==> src/rtl/fetch_decode_queue.sv <==
// fetch_decode_queue: in-order {PC, instruction} FIFO between fetch and decode with flush.
// Optional predecode of control-flow opcodes is enabled by FETCH_DECODE_QUEUE_PREDECODE_EN.
module fetch_decode_queue #(
    parameter int DEPTH   = 2,
    parameter int PC_W    = 64,
    parameter int INSTR_W = 32
) (
    input  logic                     clk,
    input  logic                     reset_n,
    input  logic                     in_valid,
    output logic                     in_ready,
    input  logic [PC_W-1:0]          in_pc,
    input  logic [INSTR_W-1:0]       in_instr,
    input  logic                     flush,
    output logic                     out_valid,
    input  logic                     out_ready,
    output logic [PC_W-1:0]          out_pc,
    output logic [INSTR_W-1:0]       out_instr,
`ifdef FETCH_DECODE_QUEUE_PREDECODE_EN
    output logic                     out_is_ctrl,
`endif
    output logic [$clog2(DEPTH):0]   out_count
);
    localparam int AW = $clog2(DEPTH);
    localparam int CW = $clog2(DEPTH) + 1;

    logic [AW-1:0]      rd_ptr, wr_ptr;
    logic [CW-1:0]      count;
    logic [PC_W-1:0]    pc_mem [DEPTH];
    logic [INSTR_W-1:0] instr_mem [DEPTH];
    logic               push, pop;

    // Flush wins over any handshake offered in the same cycle
    assign in_ready  = count != CW'(DEPTH);
    assign out_valid = count != '0;
    assign push      = in_valid & in_ready & ~flush;
    assign pop       = out_valid & out_ready & ~flush;
    assign out_pc    = pc_mem[rd_ptr];
    assign out_instr = instr_mem[rd_ptr];
    assign out_count = count;

    always_ff @(posedge clk or negedge reset_n) begin
        if (!reset_n) begin
            rd_ptr <= '0;
            wr_ptr <= '0;
            count  <= '0;
        end else if (flush) begin
            rd_ptr <= '0;
            wr_ptr <= '0;
            count  <= '0;
        end else begin
            if (push) wr_ptr <= wr_ptr + AW'(1);
            if (pop) rd_ptr <= rd_ptr + AW'(1);
            count <= count + CW'(push) - CW'(pop);
        end
    end

    always_ff @(posedge clk or negedge reset_n) begin
        if (!reset_n) begin
            for (int i = 0; i < DEPTH; i++) begin
                pc_mem[i]    <= '0;
                instr_mem[i] <= '0;
            end
        end else if (push) begin
            pc_mem[wr_ptr]    <= in_pc;
            instr_mem[wr_ptr] <= in_instr;
        end
    end

`ifdef FETCH_DECODE_QUEUE_PREDECODE_EN
    logic [DEPTH-1:0] ctrl_mem;
    logic             in_is_ctrl;

    // Branch, JAL and JALR opcodes
    assign in_is_ctrl  = in_instr[6:0] inside {7'b1100011, 7'b1101111, 7'b1100111};
    assign out_is_ctrl = ctrl_mem[rd_ptr];

    always_ff @(posedge clk or negedge reset_n) begin
        if (!reset_n) ctrl_mem <= '0;
        else if (push) ctrl_mem[wr_ptr] <= in_is_ctrl;
    end
`endif
endmodule

==> config.mk <==
export PLATFORM = asap7
export DESIGN_NAME = fetch_decode_queue
export DESIGN_NICKNAME = d
export VERILOG_FILES = /design/src/rtl/fetch_decode_queue.sv
export SDC_FILE = /design/constraint.sdc
export NUM_CORES = 1
export LEC_CHECK = 0
export ABC_CLOCK_PERIOD_IN_PS = 460
export BUFFER_PORTS_ARGS = -buffer_cell BUFx2_ASAP7_75t_R
export CAP_MARGIN = 0
export CORE_ASPECT_RATIO = 0.6
export CORE_MARGIN = 1.5
export CORE_UTILIZATION = 52
export CORNER = BC
export DETAILED_ROUTE_END_ITERATION = 10
export GPL_TIMING_DRIVEN = 0
export PLACE_DENSITY = 0.8
export RECOVER_POWER = 50
export SLEW_MARGIN = 25
export SYNTH_ARGS = -nofsm -noshare
export SYNTH_HDL_FRONTEND = slang
export SYNTH_SLANG_ARGS = --single-unit
export TNS_END_PERCENT = 50
==> constraint.sdc <==
# times in ps, capacitances in fF
create_clock -name clk -period 460 [get_ports clk]
set_input_delay 92 -clock clk [delete_from_list [all_inputs] [get_ports clk]]
set_output_delay 92 -clock clk [all_outputs]
set_load 2 [all_outputs]
==> run metrics, run 1 <==
status=finished, violations left; failing checks=max-slew violations; layout net count=1501; crit path DAT=232 ps; Buf/Inv on CP=4; Setup crit start kind=flip-flop; fin crit share=0.7040; WL/cell=2.396 microns; cts hold-fix bufs=0; final hold slack=44.29 ps; Inst Count DP=1475; Setup violations, final=0; synthesized netlist cell count=986; Lkg Pwr=82.78 nW; CTS Buf Count=17; crit path kind=flip-flop to primary output; R2R Setup Slk=225 ps; logic gate share of total power=0.316; share of cells above drive strength 1=0.3721; switch share=0.3116; Max Slew Vio Count=44; Root Driver=BUFx8; clock network power share=0.309; routability cong.=0.5557; die footprint=395.0 sq um; CTS Sinks=196; Die H=16.01 microns; I/O pin count=201; Layout Skew=4.261 ps; final instance area=178.8 sq um; DP HPWL=2708 microns; post-CTS sizing=0; global router's overall resource usage=0.1096; CORE AREA=274.8 sq um; count of different cell masters after synthesis=23; clk buf depth=2; Tmin final=323.8 ps; Syn Area/Cell=0.1487 sq um; net switching power=0.6797 mW; drt first pass iters=5; Max-slew headroom=-0.1033; Max Clock Freq=3088 MHz; Least-Margin Pin Slew=353.1 ps; post-synthesis cell area=146.6 sq um; most frequent cells in the layout=263 x BUFx2, 196 x DFFASRHQNx1, 196 x TIEHIx1, 102 x INVx1, 101 x OA21x2; slowest cell on the critical path=DFFASRHQNx1; Post-CTS Setup Bufs=0; Critical Path RT=368 ps; slowest stage delay, CP=38 ps; Worst setup EP type=primary output; DRC viols=0; Post-Route WL=3606 microns; worst skew pair latency=60 ps; Layout Cells excl Fill=1505; via count=10980; clock-pin slew on the worst setup and hold paths=12 ps; FILL cells=1461; TritonCTS clock tree=done; cells along the critical path=BUFx2, BUFx2, BUFx2, NAND2x1, OA21x2, BUFx2; remaining global-route overflow=0; first-pass GRT wire length=5521 microns; row count=47; Starting DRT DRC Count=300; Place WS=201.1 ps; I/O Buffers=198; final setup margin=136.2 ps; synth warn=1; die span in x=24.68 microns; diode count=0; area of the multi-input gates=58.26 sq um; CP Max Fanout=10; max-cap violation count=0; #FFs+latches synth=196; largest net degree at the start of global routing=85; Internal Power=1.501 mW; drt via density=7.295; RSZ-0062 raised after global routing=no; Area Growth Syn to Fin=21.91%; Max VDD drop=6119 uV; Final ANT Viol Nets=0; Hold Fails Final Rpt=0; Worst path most repeated cell=BUFx2; CTS H-tree lvls=4; cell area power density=12200 mW/mm^2; sequential share of power=0.375; HP Class=input pin to flip-flop; post-synthesis sequential area ratio=0.5067; CP top delay family=buffers and inverters; commonest non-fill, non-tap cell in the layout=BUFx2; vias in the first global route=9970; Post-DP Area=173.1 sq um; sequential cell area=74.30 sq um; Starting Density=0.5336; setup_tns=0 ps
-- layout make-up --
cell class | count | area share
sequential | 196 | 0.4156
multi-input combinational | 598 | 0.3259
timing repair buffer | 200 | 0.08156
buffer | 88 | 0.04828
tie | 196 | 0.04796
clock buffer | 25 | 0.03735
inverter | 103 | 0.02545
tap | 94 | 0.01533
clock inverter | 5 | 0.002528
-- sequential cells by signal, indices dropped and copies added, names as in the netlist --
name       cells
rd_ptr         1
out_count      2
pc_mem       128
wr_ptr         1
instr_mem     64
-- Yosys cell counts, drive strengths merged --
library cell | count | area, sq um
NAND2 | 100 | 8.806
AO21 | 195 | 18.52
AND2 | 3 | 0.3208
AND3 | 98 | 8.573
OA211 | 2 | 0.2333
NOR3 | 1 | 0.1604
INV | 103 | 4.549
DFFASRHQN | 196 | 74.30
OA21 | 101 | 10.31
AOI21 | 97 | 11.31
OR3 | 1 | 0.08748
TIEHI | 1 | 0.04374
BUF | 88 | 9.419
-- stage by stage --
| stage | power [mW] | utilization |
|---|---|---|
| after floorplan | 1.335 | - |
| after global placement | 1.514 | 0.6272 |
| after detailed placement | 1.522 | 0.6298 |
| after CTS | 2.194 | 0.6557 |
| after global routing | 2.247 | 0.6506 |
| final | 2.181 | 0.6506 |
-- cells by family after synthesis --
family / share of synthesized area
compound gates: 0.2753
buf+inv: 0.09526
other cells: 0.0002983
simple gates: 0.1224
flops: 0.5067
-- power groups by stage --
| stage | clock [mW] | combinational (mW) | sequential [mW] |
|---|---|---|---|
| final | 0.674 | 0.689 | 0.818 |
| after global routing | 0.701 | 0.722 | 0.825 |
| after CTS | 0.679 | 0.697 | 0.817 |
| after detailed placement | 0 | 0.694 | 0.828 |
| after global placement | 0 | 0.684 | 0.830 |
| after floorplan | 0 | 0.516 | 0.819 |
-- final timing paths --
check                      cells past startpoint    startpoint       endpoint
min reg2reg                                    2    pc_mem[48]     pc_mem[48]
min in group asynchronous                      1       reset_n     pc_mem[11]
min                                            2     in_pc[48]    pc_mem[112]
max reg2reg                                    8  out_count[0]     pc_mem[92]
max in group asynchronous                      2       reset_n  instr_mem[60]
max                                            6        rd_ptr     out_pc[45]
-- layer usage --
layer / wire [microns] / vias up / track usage / share of wire
M5: 171 / 0 / 0.03539 / 0.047
M2: 1310 / 5981 / 0.2641 / 0.36
M7: 0 / - / 0 / 0
M1: - / 3904 / - / -
M4: 514 / 160 / 0.04388 / 0.14
M6: 0 / 0 / 0 / 0
M3: 1609 / 934 / 0.1987 / 0.45
Power figures use the tool's default switching activity.
==> inputs of run 2 (changes only) <==
ABC_CLOCK_PERIOD_IN_PS = 270   (was 460)
PLACE_DENSITY = 0.83   (was 0.8)
clock period = 270 ps   (was 460 ps; I/O delays follow)
==> run metrics, run 2 (synthesis results as in run 1) <==
status=completed; Place WS=42.70 ps; Root Driver=BUFx8; TritonCTS clock tree=done; Max Clock Freq=3773 MHz; largest net degree at the start of global routing=84; CTS Buf Count=17; Tmin final=265.1 ps; crit path DAT=211 ps; most frequent cells in the layout=236 x BUFx2, 196 x DFFASRHQNx1, 196 x TIEHIx1, 102 x INVx1, 101 x OA21x2; DRC viols=0; Worst path most repeated cell=BUFx6f; Starting Density=0.5336; share of cells above drive strength 1=0.3748; Final ANT Viol Nets=0; diode count=0; cells along the critical path=BUFx3, BUFx6f, BUFx6f, NAND2x1, OA21x2, BUFx2; Die H=16.01 microns; register ranked first by flip-flop count=pc_mem; final setup margin=4.928 ps; max-cap violation count=0; Starting DRT DRC Count=276; Finished Core Util=0.6583; drt via density=7.454; Post-CTS Setup Bufs=0; global router's overall resource usage=0.1117; DP HPWL=2719 microns; fin crit share=0.9817; reg2reg end=instr_mem[9]; slowest stage delay, CP=39 ps; Max VDD drop=9151 uV; WL M4=541 microns; R2R Setup Slk=62 ps; Setup violations, final=0; first-pass GRT wire length=5658 microns; Hold Fails Final Rpt=0; via count=11240; vias in the first global route=10150; drt first pass iters=3; CORE AREA=274.8 sq um; I/O pin count=201; max reg flops=128; I/O Buffers=198; Least-Margin Pin Slew=237.5 ps; Max-slew headroom=0.2577; HP Start=in_instr[15]; die span in x=24.68 microns; Layout Skew=8.663 ps; crit path kind=flip-flop to primary output; routability cong.=0.5657; Critical Path RT=216 ps; row count=47; Hold EP=instr_mem[47]; HP Class=input pin to flip-flop; commonest non-fill, non-tap cell in the layout=BUFx2; CTS H-tree lvls=4; slowest cell on the critical path=DFFASRHQNx1; RSZ-0062 raised after global routing=yes; CP Max Fanout=10; Lkg Pwr=86.48 nW; M3 routed WL=1632 microns; Reg2Reg Depth=8; r2r startpoint=out_count[0]; Worst setup EP type=primary output; Area Growth Syn to Fin=23.37%; die footprint=395.0 sq um; remaining global-route overflow=0; clock-pin slew on the worst setup and hold paths=12 ps; hold depth=2; Setup crit start kind=flip-flop; Final Power=3.716 mW; Post-Route WL=3699 microns; WL/cell=2.453 microns; cell area power density=20540 mW/mm^2; M2 Wirelength=1352 microns; clk buf depth=2; layout net count=1504; CTS Sinks=196; FILL cells=1428; worst skew pair latency=64 ps; Max Slew Vio Count=0; Worst Setup SP=rd_ptr
[run 2: changes by cell type in the layout (fill, tap and decap cells not counted), sizes merged]
cell,change
BUF,+1
INV,+2
[run 2: final cells by class]
cell class,count,area [sq um],area share
Clock buffer,23,6.371,0.03522
Tap cell,94,2.741,0.01515
Timing Repair Buffer,203,15.12,0.08358
Tie cell,196,8.573,0.04739
Clock inverter,7,0.5540,0.003063
Multi-Input combinational cell,598,58.38,0.3227
Buffer,88,10.31,0.05698
Inverter,103,4.549,0.02515
Sequential cell,196,74.30,0.4107
[run 2: repair_timing]
action / 4_1_cts / 5_1_grt
gates cloned: 0 / 2
resized for setup: 25 / 13
endpoints found under the hold margin: 22 / 0
hold buffers: 1 / 0
endpoints found under the setup margin: 90 / 83
[run 2: worst max path at each step]
stage                    end  slack, ps  depth (start not counted)
5_1_grt        out_instr[14]         -2                          6
6_report       out_instr[14]          5                          6
2_1_floorplan   out_instr[0]         81                          5
3_5_place_dp      out_pc[23]         43                          6
4_1_cts           out_pc[47]          2                          6
3_3_place_gp      pc_mem[15]        -45                          1
[run 2: per-layer routing]
layer  GRT usage  up-vias
M7             0        -
M6             0        0
M5       0.03750        2
M4       0.03451      153
M3        0.1987     1013
M2        0.2819     6163
M1             -     3910
[run 2: per-stage QoR]
stage	instance area (sq um)	hold WS [ps]	instances	TNS [ps]
finish	180.9	5.375	1508	0
global route	180.9	2.433	1508	-15.89
CTS	180.7	4.289	1506	0
detailed placement	173.1	47.44	1475	0
global placement	172.3	47.26	1473	-5404
floorplan	155.2	37.10	1181	0
[run 2: worst max-delay path, delay by kind of cell, from the launching register on]
family                 cells  cell delay [ps]
DFF                        1               39
AOI/OAI and AO/OA          1               16
buffers and inverters      4               71
and+or+nand+nor            1               13
[run 2: report_power, final]
| group | switching [mW] | internal (mW) | total (mW) |
|---|---|---|---|
| Clock | 0.442 | 0.682 | 1.12 |
| Combinational | 0.584 | 0.614 | 1.20 |
| Sequential | 0.144 | 1.25 | 1.39 |
==> inputs of run 3 (changes only) <==
CTS_CLUSTER_DIAMETER = 15   (was not set)
MAX_ROUTING_LAYER = M5   (was not set)
==> run metrics, run 3 (synthesis results as in run 1) <==
status=finished, violations left; failing checks=negative setup slack; HP Start=in_pc[42]; via count=11180; Buf/Inv on CP=4; Setup violations, final=27; RSZ-0062 raised after global routing=yes; share of cells above drive strength 1=0.3748; die span in x=24.68 microns; Post-CTS Setup Bufs=0; final setup margin=-5.786 ps; Max Slew Vio Count=0; clock-pin slew on the worst setup and hold paths=13 ps; CORE AREA=274.8 sq um; fin crit share=1.021; I/O Buffers=198; CTS H-tree lvls=4; Worst path most repeated cell=BUFx2; clk buf depth=2; CP Max Fanout=83; Max-slew headroom=0.2175; max-cap violation count=0; R2R Setup Slk=63 ps; routability cong.=0.6229; WL/cell=2.454 microns; sequential cell area=74.30 sq um; Least-Margin Pin Slew=250.4 ps; Starting DRT DRC Count=257; area of the multi-input gates=58.38 sq um; CP top delay family=buffers and inverters; largest net degree at the start of global routing=84; Finished Core Util=0.6583; HP Class=input pin to flip-flop; Post-Route WL=3701 microns; slowest cell on the critical path=BUFx3; Reg2Reg Depth=8; I/O pin count=201; Final ANT Viol Nets=0; remaining global-route overflow=0; cells along the critical path=BUFx2, BUFx2, BUFx16f, BUFx3; drt first pass iters=4; FILL cells=1428; slowest stage delay, CP=66 ps; Hold EP=pc_mem[106]; reg2reg end=instr_mem[9]; cell area power density=20550 mW/mm^2; first-pass GRT wire length=5643 microns; Lkg Pwr=86.48 nW; TritonCTS clock tree=done; Layout Skew=7.295 ps; Root Driver=BUFx8; CTS Sinks=196; Critical Path RT=349 ps; DRC viols=0; max reg flops=128; Hold Fails Final Rpt=0; Worst setup EP type=asynchronous set/reset pin; crit path kind=input pin to asynchronous set/reset pin; vias in the first global route=10180; setup_tns=-108.0 ps; commonest non-fill, non-tap cell in the layout=BUFx2; diode count=0; die footprint=395.0 sq um; Setup crit start kind=input pin; Inst Count DP=1475; row count=47; worst skew pair latency=63 ps; Max VDD drop=9153 uV; Area Growth Syn to Fin=23.37%; Max Clock Freq=3626 MHz; layout net count=1504; global router's overall resource usage=0.1453; Tmin final=275.8 ps; most frequent cells in the layout=236 x BUFx2, 196 x DFFASRHQNx1, 196 x TIEHIx1, 102 x INVx1, 101 x OA21x2; drt via density=7.415; crit path DAT=354 ps; r2r startpoint=out_count[0]; hold depth=2; register ranked first by flip-flop count=pc_mem; DP HPWL=2719 microns; Die H=16.01 microns; Layout Cells excl Fill=1508; CTS Buf Count=17; Starting Density=0.5336
[run 3: timing repair]
action | in CTS | in global routing
hold buffers | 1 | 0
gates cloned | 0 | 2
gates resized for setup | 25 | 13
setup endpoints to repair | 90 | 83
endpoints found under the hold margin | 22 | 0
[run 3: worst register-to-register path, stage by stage (launching register included)]
cell,delay (ps)
DFFASRHQNx1,42
BUFx6f,17
INVx4,6
OA211x2,23
BUFx6f,17
NAND2x2,19
BUFx6f,22
BUFx6f,22
AO21x2,19
[run 3: per-stage QoR]
| stage | worst slack [ps] | area, sq um | total power, mW | hold WS, ps |
|---|---|---|---|---|
| 6_report | -5.786 | 180.9 | 3.718 | 5.742 |
| 5_1_grt | -2.253 | 180.9 | 3.833 | 2.462 |
| 4_1_cts | 1.431 | 180.7 | 3.724 | 4.220 |
| 3_5_place_dp | 42.64 | 173.1 | 2.595 | 47.44 |
| 3_3_place_gp | -44.90 | 172.3 | 2.581 | 47.26 |
| 2_1_floorplan | 80.62 | 155.2 | 2.275 | 37.10 |
[run 3: final cells by class]
type / count / area share
clock buffers: 23 / 0.03522
multi-input cells: 598 / 0.3227
plain buffers: 88 / 0.05698
repair buffers: 203 / 0.08358
clock inverters: 7 / 0.003063
well taps: 94 / 0.01515
tie cells: 196 / 0.04739
flip-flops and latches: 196 / 0.4107
inverters: 103 / 0.02515
[run 3: power breakdown]
group          switching [mW]  internal (mW)
clock network           0.442          0.682
registers               0.144           1.25
logic                   0.585          0.614
[run 3: worst max path at each step]
stage | cells past startpoint | start | to | slack [ps]
2_1_floorplan | 5 | rd_ptr | out_instr[0] | 81
3_3_place_gp | 1 | reset_n | pc_mem[15] | -45
3_5_place_dp | 6 | rd_ptr | out_pc[23] | 43
4_1_cts | 6 | rd_ptr | out_pc[47] | 1
5_1_grt | 6 | rd_ptr | out_instr[14] | -2
6_report | 4 | reset_n | pc_mem[15] | -6
[run 3: metal layers]
layer  part of all wire  vias to the layer above  wire (microns)  global-route usage
M1                    -                     3910               -                   -
M2                 0.38                     6118            1395              0.2859
M3                 0.43                      992            1598              0.1934
M4                 0.13                      162             498             0.03132
M5                0.056                        0             209             0.04413
M6                    0                        0               0                   -
M7                    0                        -               0                   -
